File: src/rtl/level_sequencer_if.sv
// level_sequencer_if: sequencer<->level bus; master drives lv_rst/lv_jump/lv_sel, levels drive lv_cp/lv_death/lv_color
interface level_sequencer_if #(parameter int NUM_LV = 3, parameter int cA = 4);
  localparam int LSW = NUM_LV > 1 ? $clog2(NUM_LV) : 1;
  logic [NUM_LV-1:0] lv_cp;
  logic [NUM_LV-1:0] lv_death;
  logic [NUM_LV*3*cA-1:0] lv_color;
  logic [NUM_LV-1:0] lv_rst;
  logic lv_jump;
  logic [LSW-1:0] lv_sel;
  modport master(input lv_cp, lv_death, lv_color, output lv_rst, lv_jump, lv_sel);
  modport slave(output lv_cp, lv_death, lv_color, input lv_rst, lv_jump, lv_sel);
endinterface

File: src/rtl/level_sequencer.sv
// level_sequencer: game FSM over NUM_LV levels; in clk/rst/imgReturn/jump/restart, level bus lv, out color/attempts/state_o
module level_sequencer #(
  parameter int cA = 4,
  parameter int NUM_LV = 3,
  parameter int DEATH_FRAMES = 30,
  parameter int DONE_FRAMES = 60,
  parameter int ATT_W = 8
) (
  input  logic clk,
  input  logic rst,
  input  logic imgReturn,
  input  logic jump,
  input  logic restart,
  level_sequencer_if.master lv,
  output logic [cA-1:0] color [2:0],
  output logic [ATT_W-1:0] attempts,
  output logic [2:0] state_o
);
  localparam int LSW = NUM_LV > 1 ? $clog2(NUM_LV) : 1;
  localparam int FMAX = DEATH_FRAMES > DONE_FRAMES ? DEATH_FRAMES : DONE_FRAMES;
  localparam int FCW = $clog2(FMAX + 1) < 3 ? 3 : $clog2(FMAX + 1);
  typedef enum logic [2:0] {IDLE, LOAD, PLAY, DEAD, DONE, WIN} state_t;
  state_t st, st_n;
  logic [LSW-1:0] sel, sel_n;
  logic [ATT_W-1:0] att_n, att_inc;
  logic [FCW-1:0] fc, fc_n;
  logic [3*cA-1:0] slice, rgb_n;
  logic [NUM_LV-1:0] lvr_n;
  logic jmp_n;
  assign att_inc = &attempts ? attempts : attempts + ATT_W'(1);
  always_ff @(posedge clk) begin
    if (rst) begin
      st <= IDLE;
      sel <= '0;
      attempts <= '0;
      fc <= '0;
      lv.lv_rst <= '1;
      lv.lv_jump <= 1'b0;
      color <= '{default: '0};
    end else begin
      st <= st_n;
      sel <= sel_n;
      attempts <= att_n;
      fc <= fc_n;
      lv.lv_rst <= lvr_n;
      lv.lv_jump <= jmp_n;
      color[2] <= rgb_n[3*cA-1 -: cA];
      color[1] <= rgb_n[2*cA-1 -: cA];
      color[0] <= rgb_n[cA-1:0];
    end
  end
  always_comb begin
    st_n = st;
    sel_n = sel;
    att_n = attempts;
    case (st)
      IDLE: if (jump) begin
        st_n = LOAD;
        sel_n = '0;
        att_n = ATT_W'(1);
      end
      LOAD: if (imgReturn) st_n = PLAY;
      PLAY: if (restart) begin
        st_n = LOAD;
        att_n = att_inc;
      end else if (lv.lv_death[sel]) st_n = DEAD;
      else if (lv.lv_cp[sel]) st_n = DONE;
      DEAD: if (restart || (imgReturn && fc == FCW'(DEATH_FRAMES - 1))) begin
        st_n = LOAD;
        att_n = att_inc;
      end
      DONE: if (restart) begin
        st_n = LOAD;
        att_n = att_inc;
      end else if (imgReturn && fc == FCW'(DONE_FRAMES - 1)) begin
        st_n = sel == LSW'(NUM_LV - 1) ? WIN : LOAD;
        sel_n = sel == LSW'(NUM_LV - 1) ? sel : sel + LSW'(1);
      end
      WIN: if (jump || restart) begin
        st_n = IDLE;
        sel_n = '0;
      end
      default: st_n = IDLE;
    endcase
    fc_n = st_n != st ? '0 : (imgReturn && (st == DEAD || st == DONE)) ? fc + FCW'(1) : fc;
  end
  // outputs are registered from next-state values so they line up with state_o
  always_comb begin
    slice = lv.lv_color[int'(sel_n)*3*cA +: 3*cA];
    rgb_n = st_n == WIN ? '1 :
            (st_n == DEAD && fc_n[2]) ? {{cA{1'b1}}, {2*cA{1'b0}}} :
            (st_n == PLAY || st_n == DEAD || st_n == DONE) ? slice : '0;
    lvr_n = st_n == PLAY ? ~(NUM_LV'(1) << sel_n) : '1;
    jmp_n = jump && st == PLAY;
  end
  assign lv.lv_sel = sel;
  assign state_o = st;
endmodule

File: src/flat_wrapper.sv
// flat-port wrapper written by rule: the top's interface ports become plain ports
module level_sequencer_flat 
#(
  parameter int cA = 4,
  parameter int NUM_LV = 3,
  parameter int DEATH_FRAMES = 30,
  parameter int DONE_FRAMES = 60,
  parameter int ATT_W = 8
)
  (clk, rst, imgReturn, jump, restart, color, attempts, state_o, lv_lv_cp, lv_lv_death, lv_lv_color, lv_lv_rst, lv_lv_jump, lv_lv_sel);
  level_sequencer_if #(.NUM_LV(NUM_LV), .cA(cA)) lv_i ();
  input  logic clk;
  input  logic rst;
  input  logic imgReturn;
  input  logic jump;
  input  logic restart;
  output logic [cA-1:0] color[2:0];
  output logic [ATT_W-1:0] attempts;
  output logic [2:0] state_o;
  input wire logic [$bits(lv_i.lv_cp)-1:0] lv_lv_cp;
  input wire logic [$bits(lv_i.lv_death)-1:0] lv_lv_death;
  input wire logic [$bits(lv_i.lv_color)-1:0] lv_lv_color;
  output wire logic [$bits(lv_i.lv_rst)-1:0] lv_lv_rst;
  output wire logic [$bits(lv_i.lv_jump)-1:0] lv_lv_jump;
  output wire logic [$bits(lv_i.lv_sel)-1:0] lv_lv_sel;
  assign lv_i.lv_cp = lv_lv_cp;
  assign lv_i.lv_death = lv_lv_death;
  assign lv_i.lv_color = lv_lv_color;
  assign lv_lv_rst = lv_i.lv_rst;
  assign lv_lv_jump = lv_i.lv_jump;
  assign lv_lv_sel = lv_i.lv_sel;
  level_sequencer #(.cA(cA), .NUM_LV(NUM_LV), .DEATH_FRAMES(DEATH_FRAMES), .DONE_FRAMES(DONE_FRAMES), .ATT_W(ATT_W)) u_core (.clk(clk), .rst(rst), .imgReturn(imgReturn), .jump(jump), .restart(restart), .lv(lv_i), .color(color), .attempts(attempts), .state_o(state_o));
endmodule
File: config.mk
export PLATFORM = ihp-sg13g2
export DESIGN_NAME = level_sequencer_flat
export DESIGN_NICKNAME = d
export VERILOG_FILES = /design/src/rtl/level_sequencer_if.sv /design/src/rtl/level_sequencer.sv /design/src/flat_wrapper.sv
export SDC_FILE = /design/constraint.sdc
export NUM_CORES = 1
export LEC_CHECK = 0
export BUFFER_PORTS_ARGS = -buffer_cell sg13g2_buf_2
export CAP_MARGIN = 20
export CORE_MARGIN = 20
export CORE_UTILIZATION = 57
export CTS_BUF_LIST = sg13g2_buf_2 sg13g2_buf_4 sg13g2_buf_8
export DETAILED_ROUTE_END_ITERATION = 6
export HOLD_SLACK_MARGIN = 0.08
export PLACE_DENSITY = 0.95
export SLEW_MARGIN = 10
export SYNTH_ARGS = -nofsm -noshare
export SYNTH_HDL_FRONTEND = slang
export SYNTH_SLANG_ARGS = --single-unit
export TNS_END_PERCENT = 100
File: constraint.sdc
create_clock -name clk -period 3 [get_ports clk]
set_input_delay 0.3 -clock clk [delete_from_list [all_inputs] [get_ports clk]]
set_output_delay 0.3 -clock clk [all_outputs]
set_load 0.05 [all_outputs]
Word level (Yosys, flattened, before mapping). Cells that the tools add are included.

Bits in registers: 35. Input port bits: 47. Output and inout bits: 29. Logic and storage cells: 83.

$add $sub $neg: 3. Multiply operators: 1. $lt $le $gt $ge: 1. Equal/unequal tests: 16. Shifts and indexed selects: 2. Mux-type cells: 31. Bitwise logic cells: 2. Reductions and logical operators: 17.

Operators by type and width (number): 12-bit 2-to-1 mux (3); 3-bit 2-to-1 mux (12); 36-bit by 32-bit indexed part select with 12-bit output (1); 8-bit 2-to-1 mux (4); 8-bit one-hot mux with 3 select lines (1); 3-bit one-hot mux with 6 select lines (1); 3-bit by 2-bit equality test with 1-bit output (second input constant) (4); 3-bit equality test (second input constant) (4); 2-bit 2-to-1 mux (5); 8-bit by 1-bit adder with 8-bit output (second input constant) (1); 8-bit AND reduction (1); 6-bit by 1-bit adder with 6-bit output (second input constant) (1); 6-bit by 5-bit equality test with 1-bit output (second input constant) (1); 6-bit equality test (second input constant) (1); 2-bit one-hot mux with 3 select lines (1); 2-bit OR reduction (3); 1-bit logical AND (5); 1-bit logical OR (5); 1-bit binary-select mux with 2-bit select (2); 2-bit by 2-bit multiplier with 4-bit output (second input constant) (1); 2-bit by 1-bit inequality test with 1-bit output (second input constant) (2); 4-bit AND reduction (1); 3-bit by 1-bit equality test with 1-bit output (second input constant) (1); 3-bit logical NOT (1); other kinds (10) (11).

Logic depth before layout (Yosys ltp). Gate-level depths: netlist of run 1.

Word-level depth: 12. Depth in mapped cells: 10. Gate-level depth less buffers: 7.

Worst setup path before layout of run 1. OpenSTA, ideal clock, no wires.

Kind: input -> register. Start: input port imgReturn. End: register u_core.color[4] in the netlist's numbering. Library setup time: 0.122 ns. Arrival time: 1.410 ns. Data required time: 2.878 ns. Setup slack: 1.468 ns. Cell stages on the path: 9. Buffers on the path: 2. Cells stage by stage: nand4_1 nor3_2 mux2_1 a22oi_1 buf_4 buf_16 mux2_1 a22oi_1 o21ai_1.

Cells in the longest elaborated chain, start to end: 10. Elaborated cells on any way between the ends: 27. Classes of those cells: mul: 1; eq/ne: 5; shift: 1; mux: 13; reduce/logical: 7.

Ends and longest elaborated chain: start: declaration (RTL line flat_wrapper.sv:14) `input logic imgReturn;`; parallel branches: the longest is 9 deep, another holds 2-bit by 2-bit multiplier with 4-bit output; 12-bit 2-to-1 mux * (RTL line level_sequencer.sv:90) `rgb_n = st_n == WIN ? '1 :`; end: declaration (RTL line level_sequencer.sv:15) `output logic [cA-1:0] color [2:0],`.

Every way passes the cells marked *. A chain may end at the register's enable or synchronous reset.

Worst setup path after layout of run 1.
Start: register u_core.fc[3]. End: register u_core.color[1] in the netlist's numbering.

Cells in the longest elaborated chain, start to end: 11. Elaborated cells on any way between the ends: 26. Classes of those cells: mul: 1; eq/ne: 7; shift: 1; mux: 11; reduce/logical: 6.

Ends and longest elaborated chain: start: declaration (RTL line level_sequencer.sv:26) `logic [FCW-1:0] fc, fc_n;`; start signal: assignment (RTL line level_sequencer.sv:44) `fc <= fc_n;`; parallel branches: the longest is 10 deep, another holds 2-bit by 2-bit multiplier with 4-bit output; 12-bit 2-to-1 mux * (RTL line level_sequencer.sv:90).

Marks and branches as above.

==> flow_summary_export.csv, run 1 <==
group,metric,value,unit
logic_synthesis,ys_seq_area_frac,0.445,
power_and_ir_drop,power_frac_clock,0.231,
drt,drc_errors,0,
power_and_ir_drop,ir_drop,0.00187,V
power_and_ir_drop,p_sw,0.177,mW
cts,postCtsHoldBufs,0,
timing,period_share,0.674,
floorplan,row_count,21,
floorplan,die_w,122,um
global_routing,grt.total_usage,0.0813,
timing,drv_slew,0,
power_and_ir_drop,power.internal,0.793,mW
finish,fin_nets,404,
timing,drv_fanout,0,
logic_synthesis,synth.top_cells.by_area,"dfrbpq_1, mux2_1, a21oi_1",
logic_synthesis,synth_common_cells,"dfrbpq_1, a21oi_1, o21ai_1",
logic_synthesis,yosysMostFrequentCell,"dfrbpq_1",
floorplan,ios,76,
logic_synthesis,avgSynthCellArea,16.1,um^2
drt,dr.pass1.iters,4,
timing,fin_crit,2.02,ns
drt,dr_wl_metal3,3280,um
cts,cts_buffer_depth,2,
drt,wl_per_cell,24.0,um
drt,vias_per_cell,5.89,
place,port_buffers,75,
drt,antenna_left,0,
floorplan,core_area,6480,um^2
global_routing,grt_pass1_wl,13100,um
logic_synthesis,synth_flop_cell,"dfrbpq_1",
drt,num_vias,2119,
cts,cts_resized,0,
run,cap_violations,0,
global_routing,grt_pass1_vias,2024,
cts,clock-root-buffer,"buf_4",
cts,postCtsSetupBuffers,0,
worst_setup_path,crit_required,3.08,ns
drt,wl_metal2,4900,um
cts,path_clk_slew,0.05,ns
place,dp.cells,346,
cts,clock_latency,0.22,ns
cts,cts.sinks,35,
power_and_ir_drop,power_switching_share,0.183,
worst_setup_path,path_class,"register to register",
cts,cts_buffers,9,
logic_synthesis,ys_warn_count,1,
timing,tns,0,ns
logic_synthesis,ys_ff_latch,35,
cts,tritoncts,"built",
power_and_ir_drop,p_comb_frac,0.108,
global_routing,grt_max_degree,9,
logic_synthesis,netlist-cell-type-count,36,
floorplan,initial_core_util,0.595,
finish,diodes,0,
cts,htreeDepth,3,
finish,final_cells,360,
power_and_ir_drop,total_power,0.970,mW
floorplan,die_y,122,um
place,dpl.hpwl,6910,um
timing,rsz0062_at_grt,"no",
worst_setup_path,critPathLaunchType,"register",
drt,drtIter0Drc,180,
power_and_ir_drop,power_density,202,nW/um^2
global_routing,grt_overflow,0,
logic_synthesis,synthCells,239,
logic_synthesis,synth_top_area_frac,0.445,
drt,totalWireLength,8630,um
min_path,hold_path_class,"input pin to register",
logic_synthesis,syn_area,3850,um^2
finish,synthToLayoutAreaGrowth,24.9,%
logic_synthesis,synth_top_area_cell,"dfrbpq_1",
timing,fmax,0.495,GHz
power_and_ir_drop,p_seq_frac,0.661,
floorplan,fp.dieArea,14900,um^2
timing,skew,0.00930,ns
status,status,"finished, final reports clean",
timing,slew_headroom,0.819,
worst_setup_path,arrival,2.10,ns
global_routing,antenna_found_initial,0,
timing,finalSetupViolCount,0,
timing,finalHoldViolCount,0,
place,place_congestion,0.490,
power_and_ir_drop,leakagePower,133,nW
finish,drive_above_1_share,0.250,
worst_setup_path,path_max_fanout,8,
floorplan,taps,0,
timing,worstMarginPinSlew,0.453,ns
drt,metal4WireLength,405,um
worst_setup_path,crit_path_end_kind,"register",
## state kept, by name (all words and copies together) (netlist names)
signal	count
u_core.lv.lv_jump	1
u_core.color	12
u_core.state_o	3
u_core.lv.lv_rst	3
u_core.attempts	8
u_core.fc	6
u_core.lv.lv_sel	2
## layout make-up
| class | instances | area [um^2] |
|---|---|---|
| multi-input combinational | 179 | 1870 |
| clock inverter | 5 | 27.2 |
| timing repair buffer | 85 | 753 |
| clock buffer | 9 | 131 |
| tie | 35 | 254 |
| sequential | 35 | 1710 |
| fill | 290 | 1670 |
| inverter | 12 | 65.3 |
## path summary, 6_finish.rpt
path	from	depth (start not counted)	end	slack, ns
worst max-delay path	u_core.fc[3]	9	u_core.color[1]	0.98
worst max register to register	u_core.fc[3]	9	u_core.color[1]	0.98
worst min-delay path	rst	2	u_core.attempts[4]	0.26
worst min register to register	u_core.attempts[4]	2	u_core.attempts[4]	0.32
## per-stage QoR
| stage | util | setup WS [ns] | hold WS [ns] | instance area [um^2] |
|---|---|---|---|---|
| after floorplan | - | 1.47 | 0.320 | 4100 |
| after CTS | 0.743 | 1.02 | 0.250 | 4810 |
| after detailed placement | 0.718 | 0.866 | 0.305 | 4650 |
| after global placement | 0.718 | 1.01 | 0.297 | 4650 |
| after global routing | 0.743 | 0.882 | 0.255 | 4810 |
| final | 0.743 | 0.979 | 0.259 | 4810 |
## cell usage in the layout (no fill, tap or decap)
cell,Yosys,layout
xor2_1,5,5
and3_1,1,1
nand2_1,8,8
tiehi,1,35
and2_2,1,1
inv_1,12,17
nor2b_1,6,6
nor2_2,1,1
buf_2,2,75
nor3_2,1,1
and4_1,1,1
buf_4,3,9
a21o_1,2,2
nand2_2,1,1
xnor2_1,1,1
and2_1,2,2
a22oi_1,14,14
nor4_1,2,2
nand4_1,3,3
a21oi_2,1,1
nor3_1,18,18
and4_2,1,1
buf_1,3,10
mux2_1,16,16
nor2_1,21,21
or3_1,2,2
nand3_1,8,8
or2_1,2,2
a21oi_1,23,23
dfrbpq_1,35,35
a221oi_1,3,3
o21ai_1,22,22
nand3b_1,5,5
nand2b_1,8,8
## cell families after synthesis
family,count (synthesis),share of synthesized area
multiplexers,16,0.0753
buffers and inverters,24,0.0687
AO/OA/AOI/OAI,65,0.167
AND/OR/NAND/NOR,92,0.219
flip-flops,35,0.445
other,1,0.00188
XOR/XNOR,6,0.0226
## worst max-delay path, cell delays in order, from the launching register on
cell and delay (ns):
dfrbpq_1 0.23, nand4_1 0.24, nor3_2 0.19, mux2_1 0.20, a22oi_1 0.12, buf_1 0.21
buf_1 0.27, mux2_1 0.22, a22oi_1 0.12, o21ai_1 0.08
## power groups by stage
stage | clock [mW] | combinational [mW] | sequential (mW)
finish | 0.224 | 0.104 | 0.642
global route | 0.251 | 0.113 | 0.642
CTS | 0.232 | 0.102 | 0.641
detailed placement | 0 | 0.101 | 0.649
global placement | 0 | 0.0981 | 0.649
floorplan | 0 | 0.0495 | 0.663
## per-layer routing
layer	vias to the layer above	part of all wire	global-route usage
Metal5	-	0.0056	0
Metal4	4	0.047	0.00293
Metal3	96	0.38	0.110
Metal2	935	0.57	0.227
Metal1	1084	-	-
Power figures use the tool's default switching activity.
==> run 2, diff against run 1 <==
--- a/config.mk
+++ b/config.mk
@@ -8,11 +8,11 @@
 export BUFFER_PORTS_ARGS = -buffer_cell sg13g2_buf_2
 export CAP_MARGIN = 20
 export CORE_MARGIN = 20
-export CORE_UTILIZATION = 57
+export CORE_UTILIZATION = 53
 export CTS_BUF_LIST = sg13g2_buf_2 sg13g2_buf_4 sg13g2_buf_8
 export DETAILED_ROUTE_END_ITERATION = 6
 export HOLD_SLACK_MARGIN = 0.08
-export PLACE_DENSITY = 0.95
+export PLACE_DENSITY = 0.92
 export SLEW_MARGIN = 10
 export SYNTH_ARGS = -nofsm -noshare
 export SYNTH_HDL_FRONTEND = slang
==> constraint.sdc (replaced) <==
create_clock -name clk -period 2 [get_ports clk]
set_input_delay 0.2 -clock clk [delete_from_list [all_inputs] [get_ports clk]]
set_output_delay 0.2 -clock clk [all_outputs]
set_load 0.05 [all_outputs]
==> run 2 against run 1 <==
Effect of this change: wire length down 1.2%; hold slack worse by 0.094 ns; sequential share of layout area down 0.21 points; clock skew down 0.0053 ns; final area up 0.60%; sequential power up 50%; die area up 5.0%; core utilization down 2.5 points; critical endpoint is now u_core.color[0]; largest power group unchanged.
==> flow_summary_export.csv, run 2 (same netlist as run 1, synthesis figures left out) <==
group,metric,value,unit
timing,period_share,0.885,
power_and_ir_drop,ir_drop,0.00260,V
drt,metal4WireLength,504,um
finish,drive_above_1_share,0.247,
timing,drv_fanout,0,
drt,wl_per_cell,23.4,um
timing,skew,0.00397,ns
floorplan,fp.dieArea,15700,um^2
cts,postCtsSetupBuffers,0,
drt,drc_errors,0,
worst_setup_path,path_cells,"nand4_1, nor3_2, mux2_1, a22oi_1, buf_1, mux2_1, a22oi_1, o21ai_1",
finish,diodes,0,
floorplan,core_area,6740,um^2
cts,tritoncts,"built",
finish,finish.instance_area,4840,um^2
timing,slew_headroom,0.830,
worst_setup_path,path_class,"register to register",
timing,drv_slew,0,
timing,fin_hold_ws,0.164,ns
place,port_buffers,75,
timing,tns,0,ns
worst_setup_path,r2r_slack,0.23,ns
power_and_ir_drop,power_density,301,nW/um^2
cts,cts_resized,0,
finish,fillerInstances,316,
drt,num_vias,2112,
drt,wl_metal2,4640,um
drt,drtIter0Drc,131,
worst_setup_path,arrival,1.87,ns
place,dpl_cell_area,4680,um^2
cts,cts.sinks,35,
finish,largest_reg_flops,12,
floorplan,row_count,21,
finish,top_regs,"u_core.color: 12 flops, u_core.attempts: 8 flops, u_core.fc: 6 flops",
timing,fin_crit,1.77,ns
timing,finalHoldViolCount,0,
global_routing,grt_max_degree,9,
floorplan,die_w,125,um
timing,worstMarginPinSlew,0.427,ns
floorplan,taps,0,
power_and_ir_drop,total_power,1.46,mW
cts,postCtsHoldBufs,0,
finish,final_cells,364,
finish,final_common_cell,"buf_2",
worst_setup_path,worst_path_max_delay_cell,"buf_1",
worst_setup_path,reg2regPathDepth,8,
place,dpl_worst_slack,0.150,ns
place,dpl.hpwl,6900,um
cts,cts_buffer_depth,2,
global_routing,grt_overflow,0,
worst_setup_path,timing.rr.start,"u_core.fc[3]",
status,status,"finished, final reports clean",
timing,finalSetupViolCount,0,
timing,setup_slack,0.230,ns
drt,totalWireLength,8530,um
global_routing,grt.total_usage,0.0767,
floorplan,initial_core_util,0.571,
worst_setup_path,path_max_fanout,8,
cts,clock-root-buffer,"buf_4",
timing,rsz0062_at_grt,"no",
finish,final_cell_mix,"buf_2, dfrbpq_1, tiehi",
cts,cts_buffers,9,
drt,dr_wl_metal3,3370,um
worst_setup_path,timing.rr.end,"u_core.color[0]",
worst_setup_path,path_delay_family,"multiplexers",
cts,path_clk_slew,0.04,ns
floorplan,ios,76,
min_path,holdPathEnd,"u_core.attempts[0]",
finish,synthToLayoutAreaGrowth,25.6,%
drt,vias_per_cell,5.80,
place,dp.cells,350,
min_path,hold_path_class,"input pin to register",
drt,antenna_left,0,
worst_setup_path,max_stage_delay,0.26,ns
cts,clock_latency,0.22,ns
place,place_congestion,0.563,
min_path,min_path_cells,2,
global_routing,grt_pass1_vias,2100,
finish,fin_nets,408,
run,cap_violations,0,
worst_setup_path,critPathLaunchType,"register",
min_path,hold_start,"rst",
global_routing,grt_pass1_wl,13400,um
finish,post-route-util,0.718,
drt,dr.pass1.iters,4,
power_and_ir_drop,leakagePower,148,nW
cts,htreeDepth,3,
worst_setup_path,crit_required,2.10,ns
global_routing,antenna_found_initial,0,
finish,top_register,"u_core.color",
worst_setup_path,crit_path_end_kind,"register",
floorplan,die_y,125,um
worst_setup_path,critical_path_buf_inv_count,1,
timing,fmax,0.565,GHz
==> run 2: changes by cell type in the layout (fill, tap and decap cells not counted) <==
| cell | change |
|---|---|
| buf_1 | +4 |
==> run 2: power by group <==
group          switching (mW)  internal, mW
Sequential            0.00655         0.955
Combinational          0.0943        0.0638
Clock                   0.167         0.172
Total                   0.268          1.19
==> run 2: worst reg2reg max path: stages, from the launching register on <==
cell and delay (ns):
dfrbpq_1 0.22, nand4_1 0.23, nor3_2 0.18, mux2_1 0.20, a22oi_1 0.18, buf_1 0.26, mux2_1 0.22, a22oi_1 0.10
o21ai_1 0.07
==> run 2: cell type report <==
class | instances | area, um^2 | area share
clock inverter | 5 | 27.2 | 0.00562
inverter | 12 | 65.3 | 0.0135
clock buffer | 9 | 131 | 0.0270
timing repair buffer | 89 | 782 | 0.162
multi-input combinational | 179 | 1870 | 0.386
sequential | 35 | 1710 | 0.354
tie | 35 | 254 | 0.0525
==> run 2: worst max path at each step <==
| stage | depth (start not counted) | from | to | slack [ns] |
|---|---|---|---|---|
| after floorplan | 8 | u_core.state_o[2] | u_core.color[11] | 0.54 |
| after global placement | 9 | imgReturn | u_core.color[2] | 0.27 |
| after detailed placement | 9 | imgReturn | u_core.color[0] | 0.15 |
| after CTS | 8 | u_core.fc[3] | u_core.color[0] | 0.23 |
| after global routing | 8 | u_core.fc[3] | u_core.color[2] | 0.08 |
| final | 8 | u_core.fc[3] | u_core.color[0] | 0.23 |
==> run 2: metal layers <==
metal | vias to the layer above | GRT usage | part of all wire
Metal3 | 100 | 0.109 | 0.39
Metal4 | 2 | 0 | 0.059
Metal5 | - | 0 | 0.0019
Metal1 | 1093 | - | -
Metal2 | 917 | 0.211 | 0.54
==> run 3, diff against run 2 <==
--- a/config.mk
+++ b/config.mk
@@ -11,8 +11,8 @@
 export CORE_UTILIZATION = 53
 export CTS_BUF_LIST = sg13g2_buf_2 sg13g2_buf_4 sg13g2_buf_8
 export DETAILED_ROUTE_END_ITERATION = 6
-export HOLD_SLACK_MARGIN = 0.08
-export PLACE_DENSITY = 0.92
+export HOLD_SLACK_MARGIN = 0.1
+export PLACE_DENSITY_LB_ADDON = 0.08
 export SLEW_MARGIN = 10
 export SYNTH_ARGS = -nofsm -noshare
 export SYNTH_HDL_FRONTEND = slang
==> run 3 against run 2 <==
Effect of this change: wire length up 2.0%; critical endpoint unchanged; first-iteration DRC count fell by 11%; critical path type unchanged; largest cell class unchanged; global-route usage rose by 0.19 points.
==> flow_summary_export.csv, run 3 (same netlist as run 1, synthesis figures left out) <==
group,metric,value,unit
finish,fin_nets,408,
floorplan,die_y,125,um
timing,worstMarginPinSlew,0.457,ns
floorplan,initial_core_util,0.571,
finish,regArea,1710,um^2
cts,clock-root-buffer,"buf_4",
cts,tritoncts,"built",
timing,drv_slew,0,
global_routing,grt_pass1_wl,13700,um
floorplan,row_count,21,
drt,totalWireLength,8690,um
worst_setup_path,arrival,1.79,ns
cts,htreeDepth,3,
min_path,hold_path_class,"input pin to register",
drt,drtIter0Drc,116,
timing,period_share,0.847,
floorplan,fp.dieArea,15700,um^2
timing,drv_fanout,0,
finish,synthToLayoutAreaGrowth,25.7,%
global_routing,grt_util_metal3,0.112,
worst_setup_path,max_stage_delay,0.25,ns
timing,finalSetupViolCount,0,
global_routing,gr-usage-metal2,0.216,
timing,slew_headroom,0.818,
global_routing,grt_pass1_vias,2060,
drt,antenna_left,0,
finish,multi_input_area,1870,um^2
place,port_buffers,75,
power_and_ir_drop,power_density,302,nW/um^2
timing,rsz0062_at_grt,"no",
cts,postCtsSetupBuffers,0,
power_and_ir_drop,total_power,1.46,mW
global_routing,busiest_layer,"Metal2",
global_routing,grt_max_degree,9,
floorplan,die_w,125,um
drt,drc_errors,0,
floorplan,ios,76,
timing,tns,0,ns
global_routing,grtUsagemetal4,0,
place,dpl.hpwl,7120,um
power_and_ir_drop,leakagePower,137,nW
drt,wl_metal2,5010,um
global_routing,grt.total_usage,0.0786,
run,cap_violations,0,
drt,dr_wl_metal3,3490,um
floorplan,taps,0,
finish,top_register,"u_core.color",
global_routing,grt_overflow,0,
timing,fin_crit,1.69,ns
global_routing,antenna_found_initial,0,
finish,drive_above_1_share,0.250,
finish,largest_reg_flops,12,
worst_setup_path,path_cells,"nand4_1, nor3_2, mux2_1, a22oi_1, buf_1, mux2_1, a22oi_1, o21ai_1",
worst_setup_path,critPathLaunchType,"register",
finish,top_regs,"u_core.color: 12 flops, u_core.attempts: 8 flops, u_core.fc: 6 flops",
cts,postCtsHoldBufs,0,
drt,num_vias,1997,
place,place_congestion,0.530,
status,status,"finished, final reports clean",
timing,finalHoldViolCount,0,
cts,cts_resized,0,
cts,cts.sinks,35,
cts,cts_buffers,9,
cts,clock_latency,0.23,ns
finish,final_cell_mix,"buf_2, dfrbpq_1, tiehi",
drt,metal4WireLength,195,um
finish,fillerInstances,359,
timing,fmax,0.591,GHz
worst_setup_path,path_class,"register to register",
timing,skew,0.00477,ns
floorplan,core_area,6740,um^2
finish,final_common_cell,"buf_2",
worst_setup_path,worst_path_max_delay_cell,"buf_1",
worst_setup_path,crit_required,2.10,ns
cts,path_clk_slew,0.04,ns
drt,dr.pass1.iters,4,
drt,vias_per_cell,5.49,
worst_setup_path,crit_path_end_kind,"register",
power_and_ir_drop,ir_drop,0.00212,V
drt,wl_per_cell,23.9,um
worst_setup_path,path_max_fanout,8,
finish,diodes,0,
cts,cts_buffer_depth,2,
==> run 3: cell types whose count changed in the layout (fill, tap and decap cells not counted) <==
cell	previous run	this run
buf_1	14	13
buf_2	75	76
==> run 3: metal layers <==
metal	share of wire	up-vias
Metal1	-	1095
Metal2	0.58	859
Metal3	0.40	43
Metal4	0.022	0
Metal5	0	-
==> run 3: area by class of cell <==
type / instances / share of cell area
tie: 35 / 0.0525
inverter: 12 / 0.0135
clock buffer: 9 / 0.0270
timing repair buffer: 89 / 0.162
clock inverter: 5 / 0.00562
multi-input combinational: 179 / 0.386
sequential: 35 / 0.354
==> run 3: power by group <==
part | switching, mW | total (mW) | internal (mW)
logic | 0.0941 | 0.158 | 0.0640
clock network | 0.169 | 0.341 | 0.172
registers | 0.00659 | 0.961 | 0.955
total | 0.269 | 1.46 | 1.19
==> run 3: worst paths after layout <==
path / startpoint / depth (start not counted) / slack [ns] / to
setup / recovery: u_core.fc[4] / 8 / 0.31 / u_core.color[0]
hold / removal: rst / 2 / 0.16 / u_core.attempts[1]
setup reg to reg: u_core.fc[4] / 8 / 0.31 / u_core.color[0]
hold reg to reg: u_core.attempts[3] / 2 / 0.32 / u_core.attempts[3]
==> run 3: through the flow <==
stage	worst slack (ns)	instances	hold slack [ns]	util	area (um^2)
finish	0.307	364	0.158	0.718	4840
global route	0.159	364	0.143	0.718	4840
CTS	0.305	364	0.150	0.718	4840
detailed placement	0.237	350	0.315	0.695	4680
global placement	0.292	350	0.304	0.695	4680
floorplan	0.544	273	0.287	-	4100
==> run 3: worst max-delay path, delay by kind of cell (launching register included) <==
family                 cells  cell delay (ns)
AO/OA/AOI/OAI              3             0.27
buffers and inverters      1             0.25
flip-flops                 1             0.22
multiplexers               2             0.41
AND/OR/NAND/NOR            2             0.41
